## src/rtl/alu_shift_if.sv

```systemverilog
// Request/response bundle for the sequential shift unit.
// Both sides use valid/ready: a transfer happens on a rising edge where valid && ready.
interface alu_shift_if #(
  parameter int WIDTH = 8
);
  localparam int CW = $clog2(WIDTH) + 1;

  logic             in_valid;
  logic             in_ready;
  logic [WIDTH-1:0] a;
  logic [CW-1:0]    b;
  logic [2:0]       op;
  logic             out_valid;
  logic             out_ready;
  logic [WIDTH-1:0] r;
  logic             carry;
  logic             zero;

  modport master (
    output in_valid, a, b, op, out_ready,
    input  in_ready, out_valid, r, carry, zero
  );

  modport slave (
    input  in_valid, a, b, op, out_ready,
    output in_ready, out_valid, r, carry, zero
  );
endinterface

```

## src/rtl/alu_shift_seq.sv

```systemverilog
// Multi-cycle shift/rotate unit: one bit position per clock, five modes plus pass-through.
// The work register doubles as the result; carry/zero are settled by the time DONE is entered.
module alu_shift_seq #(
  parameter int WIDTH = 8
) (
  input  logic       clk,
  input  logic       rst,
  alu_shift_if.slave bus,
  output logic [1:0] dbg_state
);
  localparam int CW = $clog2(WIDTH) + 1;
  localparam int SW = $clog2(WIDTH);

  typedef enum logic [1:0] {
    S_IDLE  = 2'd0,
    S_SHIFT = 2'd1,
    S_DONE  = 2'd2
  } state_e;

  state_e           state_q, state_d;
  logic [WIDTH-1:0] w_q, w_d;
  logic             carry_q, carry_d;
  logic             zero_q, zero_d;
  logic [2:0]       op_q, op_d;
  logic [CW-1:0]    cnt_q, cnt_d;
  logic [CW-1:0]    eff;
  logic [WIDTH:0]   stepped;

  // Returns {bit shifted out, next work value} for a single step.
  function automatic logic [WIDTH:0] step(input logic [WIDTH-1:0] v, input logic [2:0] o);
    case (o)
      3'b000:  step = {v[WIDTH-1], v[WIDTH-2:0], 1'b0};
      3'b001:  step = {v[0], 1'b0, v[WIDTH-1:1]};
      3'b010:  step = {v[0], v[WIDTH-1], v[WIDTH-1:1]};
      3'b011:  step = {v[WIDTH-1], v[WIDTH-2:0], v[WIDTH-1]};
      3'b100:  step = {v[0], v[0], v[WIDTH-1:1]};
      default: step = {1'b0, v};
    endcase
  endfunction

  // Shifts saturate at WIDTH steps; rotates wrap modulo WIDTH.
  always_comb begin
    eff = '0;
    case (bus.op)
      3'b000, 3'b001, 3'b010: eff = (bus.b >= CW'(WIDTH)) ? CW'(WIDTH) : bus.b;
      3'b011, 3'b100:         eff = CW'(bus.b[SW-1:0]);
      default:                eff = '0;
    endcase
  end

  always_comb begin
    state_d = state_q;
    w_d     = w_q;
    carry_d = carry_q;
    zero_d  = zero_q;
    op_d    = op_q;
    cnt_d   = cnt_q;
    stepped = '0;
    case (state_q)
      S_IDLE: begin
        if (bus.in_valid) begin
          w_d     = bus.a;
          carry_d = 1'b0;
          op_d    = bus.op;
          cnt_d   = eff;
          if (eff == '0) begin
            state_d = S_DONE;
            zero_d  = (bus.a == '0);
          end else begin
            state_d = S_SHIFT;
          end
        end
      end
      S_SHIFT: begin
        stepped = step(w_q, op_q);
        w_d     = stepped[WIDTH-1:0];
        carry_d = stepped[WIDTH];
        zero_d  = (stepped[WIDTH-1:0] == '0);
        cnt_d   = cnt_q - CW'(1);
        if (cnt_q == CW'(1)) state_d = S_DONE;
      end
      S_DONE: begin
        if (bus.out_ready) state_d = S_IDLE;
      end
      default: state_d = S_IDLE;
    endcase
  end

  always_ff @(posedge clk) begin
    if (rst) begin
      state_q <= S_IDLE;
      w_q     <= '0;
      carry_q <= 1'b0;
      zero_q  <= 1'b0;
      op_q    <= '0;
      cnt_q   <= '0;
    end else begin
      state_q <= state_d;
      w_q     <= w_d;
      carry_q <= carry_d;
      zero_q  <= zero_d;
      op_q    <= op_d;
      cnt_q   <= cnt_d;
    end
  end

  assign bus.in_ready  = (state_q == S_IDLE);
  assign bus.out_valid = (state_q == S_DONE);
  assign bus.r         = w_q;
  assign bus.carry     = carry_q;
  assign bus.zero      = zero_q;
  assign dbg_state     = state_q;
endmodule
```

## src/flat_wrapper.sv

```systemverilog
// flat-port wrapper written by rule: the top's interface ports become plain ports
module alu_shift_seq_flat 
#(
  parameter int WIDTH = 8
)
  (clk, rst, dbg_state, bus_in_valid, bus_a, bus_b, bus_op, bus_out_ready, bus_in_ready, bus_out_valid, bus_r, bus_carry, bus_zero);
  alu_shift_if #(.WIDTH(WIDTH)) bus_i ();
  input  logic clk;
  input  logic rst;
  output logic [1:0] dbg_state;
  input wire logic [$bits(bus_i.in_valid)-1:0] bus_in_valid;
  input wire logic [$bits(bus_i.a)-1:0] bus_a;
  input wire logic [$bits(bus_i.b)-1:0] bus_b;
  input wire logic [$bits(bus_i.op)-1:0] bus_op;
  input wire logic [$bits(bus_i.out_ready)-1:0] bus_out_ready;
  output wire logic [$bits(bus_i.in_ready)-1:0] bus_in_ready;
  output wire logic [$bits(bus_i.out_valid)-1:0] bus_out_valid;
  output wire logic [$bits(bus_i.r)-1:0] bus_r;
  output wire logic [$bits(bus_i.carry)-1:0] bus_carry;
  output wire logic [$bits(bus_i.zero)-1:0] bus_zero;
  assign bus_i.in_valid = bus_in_valid;
  assign bus_i.a = bus_a;
  assign bus_i.b = bus_b;
  assign bus_i.op = bus_op;
  assign bus_i.out_ready = bus_out_ready;
  assign bus_in_ready = bus_i.in_ready;
  assign bus_out_valid = bus_i.out_valid;
  assign bus_r = bus_i.r;
  assign bus_carry = bus_i.carry;
  assign bus_zero = bus_i.zero;
  alu_shift_seq #(.WIDTH(WIDTH)) u_core (.clk(clk), .rst(rst), .bus(bus_i), .dbg_state(dbg_state));
endmodule
```

## config.mk

```make
export PLATFORM = asap7
export DESIGN_NAME = alu_shift_seq_flat
export DESIGN_NICKNAME = d
export VERILOG_FILES = /design/src/rtl/alu_shift_if.sv /design/src/rtl/alu_shift_seq.sv /design/src/flat_wrapper.sv
export SDC_FILE = /design/constraint.sdc
export NUM_CORES = 1
export LEC_CHECK = 0
export BUFFER_PORTS_ARGS = -buffer_cell BUFx2_ASAP7_75t_R
export CAP_MARGIN = 40
export CORE_MARGIN = 1.5
export CORE_UTILIZATION = 47
export CORNER = TC
export CTS_CLUSTER_SIZE = 40
export DETAILED_ROUTE_END_ITERATION = 6
export PLACE_DENSITY = 0.74
export SYNTH_ARGS = -nofsm -noshare
export SYNTH_HDL_FRONTEND = slang
export SYNTH_SLANG_ARGS = --single-unit
export TNS_END_PERCENT = 20
```

## constraint.sdc

```tcl
# times in ps, capacitances in fF
create_clock -name clk -period 240 [get_ports clk]
set_input_delay 12 -clock clk [delete_from_list [all_inputs] [get_ports clk]]
set_output_delay 12 -clock clk [all_outputs]
set_load 10 [all_outputs]
```

# Yosys cells after proc, flatten, opt, wreduce, memory -nomap -nowiden
# Index checks and enable logic that the tools add are counted.
# totals
latchBits	0
romBits	0
ramBits	0
memories	0
elab_cells	54
regBits	19
# op_classes
bitwise	0
mux	18
shift	0
div	0
magnitude_cmp	1
add_sub_neg	1
reduce_logical	13
n_eq_ne	15
mul	0
# ops
op	n
$pmux 9 s5	1
$logic_not 8->1	2
$pmux 4 s2	2
$pmux 8 s2	1
$eq 3x2->1 const B	4
$mux 9	1
$mux 2	4
$mux 4	2
$mux 8	1
$eq 3x1->1 const B	2
$eq 3x3->1 const B	2
$logic_not 3->1	2
$pmux 2 s3	1
$reduce_and 3->1	2
$eq 4x1->1 const B	1
$ge 4x4->1 const B	1
$logic_not 4->1	1
$ne 2x1->1 const B	2
$ne 2x2->1 const B	2
$pmux 1 s2	2
$reduce_and 2->1	2
$sub 4x1->4 const B	1
$mux 1	3
$reduce_or 3->1	1
5 further kinds	5

# Longest topological paths before layout
# Gate-level depths: netlist of the first run.
# depth
depth_word	7
depth_mapped	7

# Worst setup path before layout of the first run
# Ideal clock, no wire load.
# synth_timing
path_type	reg2reg
from	register u_core.w_q[1] (netlist: u_core.bus.r[1])
to	register u_core.zero_q (netlist: u_core.bus.zero)
path_slack_ps	-56.3
setup_ps	17.4
stages_incl_launch_ff	7
arrival_time_ps	278.9
required_ps	222.6
cell_sequence	DFFHQNx1 > INVx1 > OA211x2 > AOI221x1 > AND4x1 > AND5x1 > OA21x2
# synth_via
elab_chain_cells	4
# synth_lines
element	line_no	rtl
start: declaration	alu_shift_seq.sv:21	logic [WIDTH-1:0] w_q, w_d;
start signal: assignment	alu_shift_seq.sv:99	w_q <= w_d;
$pmux 9 s5	alu_shift_seq.sv:31	case (o)
$mux 9	alu_shift_seq.sv:59	case (state_q)
$logic_not 8->1	alu_shift_seq.sv:78	zero_d = (stepped[WIDTH-1:0] == '0);
$pmux 1 s2	alu_shift_seq.sv:59	
end signal: assignment	alu_shift_seq.sv:101	zero_q <= zero_d;
end: declaration	alu_shift_seq.sv:23	logic zero_q, zero_d;
# No other way between the ends. The select of a mux whose other input is x is not followed.
# A chain may end at the register's enable or synchronous reset.

# Worst setup path in the final report of the first run
# layout_timing
from	register u_core.op_q[0]
to	register u_core.zero_q (netlist: u_core.bus.zero)
# layout_via
elab_chain_cells	5
elab_cells_between_ends	9
cone_classes	4 x eq/ne; 3 x mux; 2 x reduce/logical
# layout_lines
element	line_no	rtl
start: declaration	alu_shift_seq.sv:24	logic [2:0] op_q, op_d;
start signal: assignment	alu_shift_seq.sv:102	op_q <= op_d;
$eq 3x3->1, or another cell as far along	alu_shift_seq.sv:31	
$pmux 9 s5 (*)	alu_shift_seq.sv:31	
$mux 9 (*)	alu_shift_seq.sv:59	
$logic_not 8->1 (*)	alu_shift_seq.sv:78	
$pmux 1 s2 (*)	alu_shift_seq.sv:59	
# Every way passes the cells marked *; elsewhere a longest branch is shown, timed or not. The select of a mux whose other input is x is not followed.

==> run_results.csv, run 1 <==
group,metric,value,unit
run_status,status,"finished with violations",
run_status,violations,"setup timing",
sta,max_freq,3660,MHz
drt,vias_per_cell,6.68,
place,post-place-ws,-28.4,ps
power_and_ir_drop,power,0.462,mW
logic_synthesis,synth_xor_area_share,1.40,%
final_layout,final_cell_mix,"40 x BUFx2, 26 x INVx1, 26 x BUFx3, 19 x DFFHQNx1, 17 x AO21x1",
critical_path,regToRegSetupSlack,-33,ps
global_routing,grt_pass1_vias,1999,
clocking,cts_made_buffers,3,
global_routing,grt_pass1_wl,902,um
clocking,cts_sinks,19,
sta,fin_ws,-33.1,ps
drt,drt_pre_antenna_iters,4,
place,gp_congestion,0.515,
clocking,htree_levels,1,
logic_synthesis,ys_warn_count,1,
clocking,cts_root_buffer,"BUFx2",
global_routing,grt_overflow,0,
logic_synthesis,synthesis.nets,219,
logic_synthesis,yosysSeqAreaShare,24.2,%
sta,relSlewSlack,67.4,%
final_layout,mostFrequentLayoutCell,"BUFx2",
drt,drt_wl_total,554,um
power_and_ir_drop,p_leak,27.1,nW
die,core_area,47.0,um^2
logic_synthesis,synth_area,22.9,um^2
sta,finalCriticalPeriod,273,ps
min_path,hold_class,"in2reg",
die,io_pins,33,
final_layout,drive_gt1_share,50.8,%
final_layout,syn_to_final_growth,31.8,%
die,die_w,9.98,um
die,dieArea,99.6,um^2
logic_synthesis,synth_compound_area_share,40.4,%
logic_synthesis,yosys.area_share.adder,0,%
sta,hold_viol,0,
clocking,clockBufferDepth,2,
critical_path,critPathKind,"reg2reg",
critical_path,start_kind,"register",
critical_path,cp.required,277,ps
drt,via_count,2099,
place,dpl.hpwl,438,um
sta,clock_skew,4.48,ps
flow_run,cap_violations,0,
logic_synthesis,synth_seq_cells,19,
drt,ant_nets,0,
critical_path,cp_max_fo,18,
final_layout,fillCellCount,282,
sta,tightest_slew,104,ps
sta,slew_viol_final,0,
global_routing,track_usage,6.93,%
drt,drtIter0Drc,55,
clocking,clk_pin_slew,37,ps
clocking,cts_tree,"built",
logic_synthesis,ys_types,30,
place,place_inst,302,
final_layout,antenna_cells,0,
logic_synthesis,synth-simple-area-share,23.5,%
logic_synthesis,synth_comb_area_leader,"compound AO/OA/AOI/OAI gates",
drt,drc,0,
die,initial_core_util,48.7,%
drt,wl_per_cell,1.76,um
sta,fin_crit_sh,114,%
place,io_buffers,32,
power_and_ir_drop,ir_drop,3090,uV
sta,setup_viol,9,
sta,grt_setup_unrepaired,"true",
clocking,clk_latency,48,ps
sta,timing.hold.ws,5.10,ps
final_layout,nets,284,
power_and_ir_drop,power_density,15300,nW/um^2
logic_synthesis,avgSynthCellArea,0.114,um^2
critical_path,setup.worst_path.end_class,"register",
die,row_count,25,
global_routing,grt_max_degree,19,
logic_synthesis,postSynthCellCount,200,
die,die_h,9.98,um
critical_path,arrival,310,ps
final_layout,finalNonFillerCells,314,
report_power, final:
group	switching [mW]	leakage, nW	internal, mW
logic	0.140	22.3	0.132
clock network	0.0315	0.512	0.0303
registers	0.0145	4.28	0.114
total	0.186	27.1	0.276
synth_stat cells:
| cell | n | area (um^2) |
|---|---|---|
| OA211x2 | 12 | 1.40 |
| AO21x1 | 17 | 1.49 |
| INVx1 | 28 | 1.22 |
| XOR2x2 | 1 | 0.160 |
| OA31x2 | 2 | 0.437 |
| BUFx6f | 2 | 0.292 |
| BUFx2 | 8 | 0.583 |
| OA21x2 | 14 | 1.43 |
| AOI211x1 | 3 | 0.525 |
| OR3x1 | 3 | 0.262 |
| INVx2 | 3 | 0.175 |
| AO221x1 | 9 | 1.31 |
| AND3x1 | 10 | 0.875 |
| AOI221x1 | 2 | 0.408 |
| DFFHQNx1 | 19 | 5.54 |
| AND5x1 | 1 | 0.117 |
| XNOR2x2 | 1 | 0.160 |
| OR5x1 | 2 | 0.233 |
| AOI21x1 | 3 | 0.350 |
| AO222x2 | 1 | 0.175 |
| OAI21x1 | 4 | 0.467 |
| AND4x1 | 3 | 0.306 |
| NAND2x1 | 11 | 0.962 |
| AO22x1 | 3 | 0.394 |
| OA22x2 | 2 | 0.292 |
| NOR2x1 | 11 | 0.962 |
| AO32x1 | 5 | 0.583 |
| BUFx4f | 1 | 0.117 |
| OR2x2 | 10 | 0.875 |
| AND2x2 | 9 | 0.787 |
cells by family (layout without fill, tap and decap cells):
kind of cell,Yosys count,count (layout)
compound gates,77,77
buf+inv,42,106
xor+xnor,2,2
simple gates,60,60
flops,19,19
metrics by stage:
stage	instance area [um^2]	TNS, ps	util (%)
2_1_floorplan	23.0	-68.7	-
3_3_place_gp	28.9	-105	61.4
3_5_place_dp	28.9	-128	61.4
4_1_cts	29.9	-156	63.5
5_1_grt	30.2	-230	64.2
6_report	30.2	-166	64.2
area by class of cell:
type	instances	area [um^2]	share of cell area, %
inverter	31	1.44	4.78
timing repair buffer	71	6.14	20.3
clock buffer	4	0.423	1.40
sequential	19	5.54	18.4
tap	50	1.46	4.83
multi-input combinational	139	15.2	50.3
final timing paths:
check	cells past startpoint	end	from
worst max-delay path	7	u_core.bus.zero	u_core.op_q[0]
worst min-delay path	4	u_core.bus.r[4]	bus_a[4]
worst max register to register	7	u_core.bus.zero	u_core.op_q[0]
worst min register to register	2	u_core.cnt_q[0]	u_core.cnt_q[0]
sequential cells by signal, summed over array words and instances, names as in the netlist:
register          flops
u_core.bus.r          8
u_core.cnt_q          4
u_core.op_q           3
u_core.dbg_state      2
u_core.bus.carry      1
u_core.bus.zero       1
what timing repair did:
item,CTS,global route
pin swaps,3,0
cloned,0,0
setup endpoints to repair,10,11
endpoints found under the hold margin,14,1
hold buffers,6,1
setup buffers,1,0
gates resized for setup,2,6
routing by layer:
layer	up-vias	routed length [um]	track usage, %
M1	847	-	-
M2	1099	200	14.1
M3	124	277	14.8
M4	29	43	2.08
M5	0	31	2.32
M6	0	0	0
M7	-	0	0
worst max-delay path, cell delays in order (launching register included):
cell and delay, ps:
DFFHQNx1 60, BUFx6f 29, AO21x1 25, OA211x2 38
AOI221x1 18, AND4x1 32, AND5x1 36, OA21x2 22
(Power assumes the default switching activity.)
==> inputs of run 2 (changes only) <==
--- a/config.mk
+++ b/config.mk
@@ -13,6 +13,7 @@
 export CTS_CLUSTER_SIZE = 40
 export DETAILED_ROUTE_END_ITERATION = 6
 export PLACE_DENSITY = 0.74
+export SKIP_CTS_REPAIR_TIMING = 1
 export SYNTH_ARGS = -nofsm -noshare
 export SYNTH_HDL_FRONTEND = slang
 export SYNTH_SLANG_ARGS = --single-unit
==> run 2 against run 1 <==
The flow still finishes with violations (setup timing). Via count increased by 0.48%. Worst setup slack improved by 0.62 ps. Register-to-register slack about the same. Maximum frequency increased by 0.23%. Utilization unchanged. Global-route usage decreased by 0.18 points. Design area unchanged. Clock-buffer cell count unchanged. Critical path type unchanged. Critical endpoint unchanged.
==> run_results.csv, run 2 (synthesis gave the netlist of run 1 again) <==
group,metric,value,unit
run_status,status,"finished with violations",
run_status,violations,"setup timing",
sta,setup_viol,9,
die,core_area,47.0,um^2
power_and_ir_drop,ir_drop,3010,uV
sta,slew_viol_final,0,
drt,wl_m4,45,um
final_layout,finalNonFillerCells,314,
critical_path,critPathKind,"reg2reg",
power_and_ir_drop,intPower,0.276,mW
clocking,clk_pin_slew,36,ps
drt,ant_nets,0,
die,die_h,9.98,um
critical_path,cp.required,277,ps
power_and_ir_drop,switchingPower,0.185,mW
drt,wl_m2,196,um
sta,finalCriticalPeriod,272,ps
global_routing,grt_pass1_vias,1961,
die,initial_core_util,48.7,%
flow_run,cap_violations,0,
place,dpl.hpwl,438,um
power_and_ir_drop,switching_share,40.2,%
final_layout,final_cell_mix,"40 x BUFx2, 26 x INVx1, 26 x BUFx3, 19 x DFFHQNx1, 17 x AO21x1",
final_layout,finalInstanceArea,30.2,um^2
place,io_buffers,32,
clocking,clockBufferDepth,2,
clocking,cts_root_buffer,"BUFx2",
place,post-place-ws,-28.4,ps
sta,fin_ws,-32.5,ps
final_layout,nets,284,
final_layout,drive_gt1_share,50.8,%
critical_path,max_stage_delay,60,ps
sta,clock_skew,4.19,ps
critical_path,path_delay_family,"compound AO/OA/AOI/OAI gates",
global_routing,grt_overflow,0,
final_layout,antenna_cells,0,
critical_path,start_kind,"register",
critical_path,cp_cell_sequence,"BUFx6f > AO21x1 > OA211x2 > AOI221x1 > AND4x1 > AND5x1 > OA21x2",
sta,timing.hold.ws,5.28,ps
power_and_ir_drop,clock_power_share,13.4,%
critical_path,regToRegSetupSlack,-32,ps
power_and_ir_drop,pwr-share-comb,58.7,%
drt,wl_m3,280,um
sta,tightest_slew,104,ps
clocking,cts_sinks,19,
sta,hold_viol,0,
min_path,hold_path_depth,4,
drt,vias_per_cell,6.72,
final_layout,largest_reg_flops,8,
global_routing,track_usage,6.75,%
min_path,hold_class,"in2reg",
power_and_ir_drop,power_density,15300,nW/um^2
sta,relSlewSlack,67.6,%
sta,fin_crit_sh,114,%
clocking,htree_levels,1,
drt,drt_wl_total,549,um
sta,max_freq,3670,MHz
power_and_ir_drop,p_seq_share,27.9,%
drt,wl_per_cell,1.75,um
die,row_count,25,
drt,drc,0,
sta,grt_setup_unrepaired,"true",
clocking,clk_latency,48,ps
critical_path,rr_endpoint,"u_core.bus.zero",
power_and_ir_drop,p_leak,27.1,nW
critical_path,r2r_start,"u_core.op_q[0]",
clocking,cts_made_buffers,3,
critical_path,ff2ff_path_depth,7,
die,dieArea,99.6,um^2
global_routing,grt_pass1_wl,881,um
critical_path,worst_path_max_delay_cell,"DFFHQNx1",
min_path,worstHoldStart,"bus_a[4]",
drt,drt_pre_antenna_iters,4,
critical_path,setup.worst_path.end_class,"register",
min_path,min_to,"u_core.bus.r[4]",
global_routing,grt_max_degree,20,
final_layout,utilization,64.2,%
final_layout,mostFrequentLayoutCell,"BUFx2",
drt,via_count,2109,
clocking,cts_tree,"built",
drt,drtIter0Drc,24,
critical_path,cp_max_fo,18,
place,place_inst,302,
critical_path,crit_buf_inv,1,
critical_path,arrival,310,ps
final_layout,syn_to_final_growth,31.8,%
place,gp_congestion,0.515,
place,place_area,28.9,um^2
die,io_pins,33,
die,die_w,9.98,um
## run 2: cell counts in the layout (fill, tap and decap cells not counted)
Identical to the previous run, type by type.
## run 2: worst reg2reg max path: stages (launching register included)
cell      delay (ps)
DFFHQNx1          60
BUFx6f            30
AO21x1            26
OA211x2           38
AOI221x1          19
AND4x1            32
AND5x1            36
OA21x2            22
## run 2: layer usage
metal,share of wire [%],track usage (%),vias up
M3,51,14.3,133
M6,0,0,0
M1,-,-,847
M7,0,0,-
M5,5.1,2.16,0
M4,8.2,2.24,25
M2,36,13.8,1104
## run 2: how the worst max path moves through the flow
stage,cells past startpoint,start,endpoint
finish,7,u_core.op_q[0],u_core.bus.zero
global route,7,u_core.op_q[0],u_core.bus.zero
CTS,7,u_core.op_q[0],u_core.bus.zero
detailed placement,7,u_core.op_q[0],u_core.bus.zero
global placement,7,u_core.op_q[0],u_core.bus.zero
floorplan,7,u_core.op_q[1],u_core.bus.zero
## run 2: power groups by stage
| stage | clock, mW | sequential [mW] | combinational, mW |
|---|---|---|---|
| 2_1_floorplan | 0 | 0.131 | 0.197 |
| 3_3_place_gp | 0 | 0.132 | 0.261 |
| 3_5_place_dp | 0 | 0.132 | 0.262 |
| 4_1_cts | 0.0618 | 0.128 | 0.263 |
| 5_1_grt | 0.0640 | 0.129 | 0.281 |
| 6_report | 0.0620 | 0.129 | 0.271 |
## run 2: stage by stage
step,power (mW),TNS [ps]
after floorplan,0.328,-68.7
after global placement,0.393,-105
after detailed placement,0.394,-128
after CTS,0.453,-162
after global routing,0.474,-227
final,0.462,-162
## run 2: cell type report
| class | count | area [um^2] |
|---|---|---|
| Fill cell | 281 | 16.8 |
| Multi-Input combinational cell | 139 | 15.2 |
| Timing Repair Buffer | 71 | 6.14 |
| Sequential cell | 19 | 5.54 |
| Tap cell | 50 | 1.46 |
| Inverter | 31 | 1.44 |
| Clock buffer | 4 | 0.423 |
==> inputs of run 3 (changes only) <==
--- a/config.mk
+++ b/config.mk
@@ -12,7 +12,7 @@
 export CORNER = TC
 export CTS_CLUSTER_SIZE = 40
 export DETAILED_ROUTE_END_ITERATION = 6
-export PLACE_DENSITY = 0.74
+export PLACE_DENSITY = 0.73
 export SKIP_CTS_REPAIR_TIMING = 1
 export SYNTH_ARGS = -nofsm -noshare
 export SYNTH_HDL_FRONTEND = slang
==> run 3 against run 2 <==
The run still ends with setup timing unresolved. Power decreased by 2.7%. Final cell count up 1.3%. Worst hold slack worse by 2.0 ps. Largest cell class unchanged.
==> run_results.csv, run 3 (synthesis gave the netlist of run 1 again) <==
group,metric,value,unit
run_status,status,"finished with violations",
run_status,violations,"setup timing",
critical_path,setup.worst_path.end_class,"register",
die,core_area,47.0,um^2
critical_path,ff2ff_path_depth,7,
global_routing,track_usage,6.76,%
drt,drc,0,
final_layout,utilization,64.2,%
drt,drt_wl_total,552,um
final_layout,nets,288,
sta,slew_viol_final,0,
critical_path,critPathKind,"reg2reg",
sta,grt_setup_unrepaired,"true",
final_layout,final_cell_mix,"40 x BUFx2, 33 x BUFx3, 26 x INVx1, 19 x DFFHQNx1, 17 x AO21x1",
sta,tns,-139,ps
clocking,cts_tree,"built",
clocking,htree_levels,1,
die,initial_core_util,48.7,%
die,dieArea,99.6,um^2
die,die_w,9.98,um
sta,fin_ws,-29.8,ps
power_and_ir_drop,ir_drop,3170,uV
clocking,clk_pin_slew,34,ps
sta,setup_viol,9,
critical_path,start_kind,"register",
drt,wl_per_cell,1.74,um
final_layout,drive_gt1_share,51.1,%
min_path,hold_class,"in2reg",
sta,hold_viol,0,
sta,clock_skew,3.72,ps
power_and_ir_drop,p_leak,27.1,nW
place,gp_congestion,0.545,
die,row_count,25,
clocking,cts_sinks,19,
global_routing,grt_pass1_vias,1977,
clocking,clockBufferDepth,2,
die,die_h,9.98,um
global_routing,grt_overflow,0,
drt,drtIter0Drc,39,
sta,timing.hold.ws,3.33,ps
global_routing,grt_max_degree,20,
sta,max_freq,3710,MHz
place,dpl.hpwl,448,um
drt,vias_per_cell,6.48,
power_and_ir_drop,power_density,14900,nW/um^2
final_layout,largest_reg_flops,8,
drt,via_count,2061,
min_path,hold_path_depth,4,
final_layout,syn_to_final_growth,32.0,%
clocking,cts_made_buffers,3,
critical_path,arrival,308,ps
critical_path,cp.required,279,ps
die,io_pins,33,
final_layout,mostFrequentLayoutCell,"BUFx2",
place,io_buffers,32,
sta,relSlewSlack,68.1,%
drt,drt_pre_antenna_iters,4,
critical_path,cp_max_fo,17,
flow_run,cap_violations,0,
final_layout,fillCellCount,279,
sta,tightest_slew,102,ps
clocking,clk_latency,46,ps
sta,fin_crit_sh,112,%
final_layout,antenna_cells,0,
place,post-place-ws,-30.0,ps
sta,finalCriticalPeriod,270,ps
clocking,cts_root_buffer,"BUFx2",
global_routing,grt_pass1_wl,877,um
drt,ant_nets,0,
critical_path,regToRegSetupSlack,-30,ps
==> run 3: cell count changes in the layout (fill, tap and decap cells not counted), sizes merged <==
cell,previous run,this run
BUF,75,79
==> run 3: final timing paths <==
check	start	end
max reg2reg	u_core.op_q[0]	u_core.bus.zero
min reg2reg	u_core.cnt_q[0]	u_core.cnt_q[0]
max	u_core.op_q[0]	u_core.bus.zero
min	bus_out_ready	u_core.dbg_state[1]
==> run 3: metrics by stage <==
step           cell area [um^2]  cells  power (mW)
2_1_floorplan              23.0    200       0.328
3_3_place_gp               29.2    307       0.398
3_5_place_dp               29.2    307       0.399
4_1_cts                    29.5    311       0.444
5_1_grt                    30.2    318       0.464
6_report                   30.2    318       0.449
==> run 3: layout make-up <==
class | count | area (um^2) | share of cell area, %
Multi-Input combinational cell | 139 | 15.1 | 50.0
Tap cell | 50 | 1.46 | 4.83
Inverter | 31 | 1.44 | 4.78
Clock buffer | 4 | 0.292 | 0.965
Timing Repair Buffer | 75 | 6.36 | 21.0
Sequential cell | 19 | 5.54 | 18.3
==> run 3: report_power, final <==
part / internal (mW) / total (mW) / switching [mW] / leakage, nW
logic: 0.134 / 0.275 / 0.141 / 22.5
clock network: 0.0171 / 0.0470 / 0.0299 / 0.273
registers: 0.114 / 0.127 / 0.0130 / 4.28
total: 0.265 / 0.449 / 0.183 / 27.1
==> run 3: metal layers <==
layer  wire (um)  vias to the layer above  global-route usage (%)
M7             0                        -                       0
M6             0                        0                       0
M5            26                        0                    2.66
M4            50                       21                    1.80
M3           274                      124                    14.1
M2           200                     1061                    14.1
M1             -                      855                       -
==> run 3: worst max-delay path, cell delays in order, from the launching register on <==
cell,delay [ps]
DFFHQNx1,60
BUFx6f,27
XOR2x2,31
OA211x2,32
AOI221x1,19
AND4x1,32
AND5x1,36
OA21x2,23
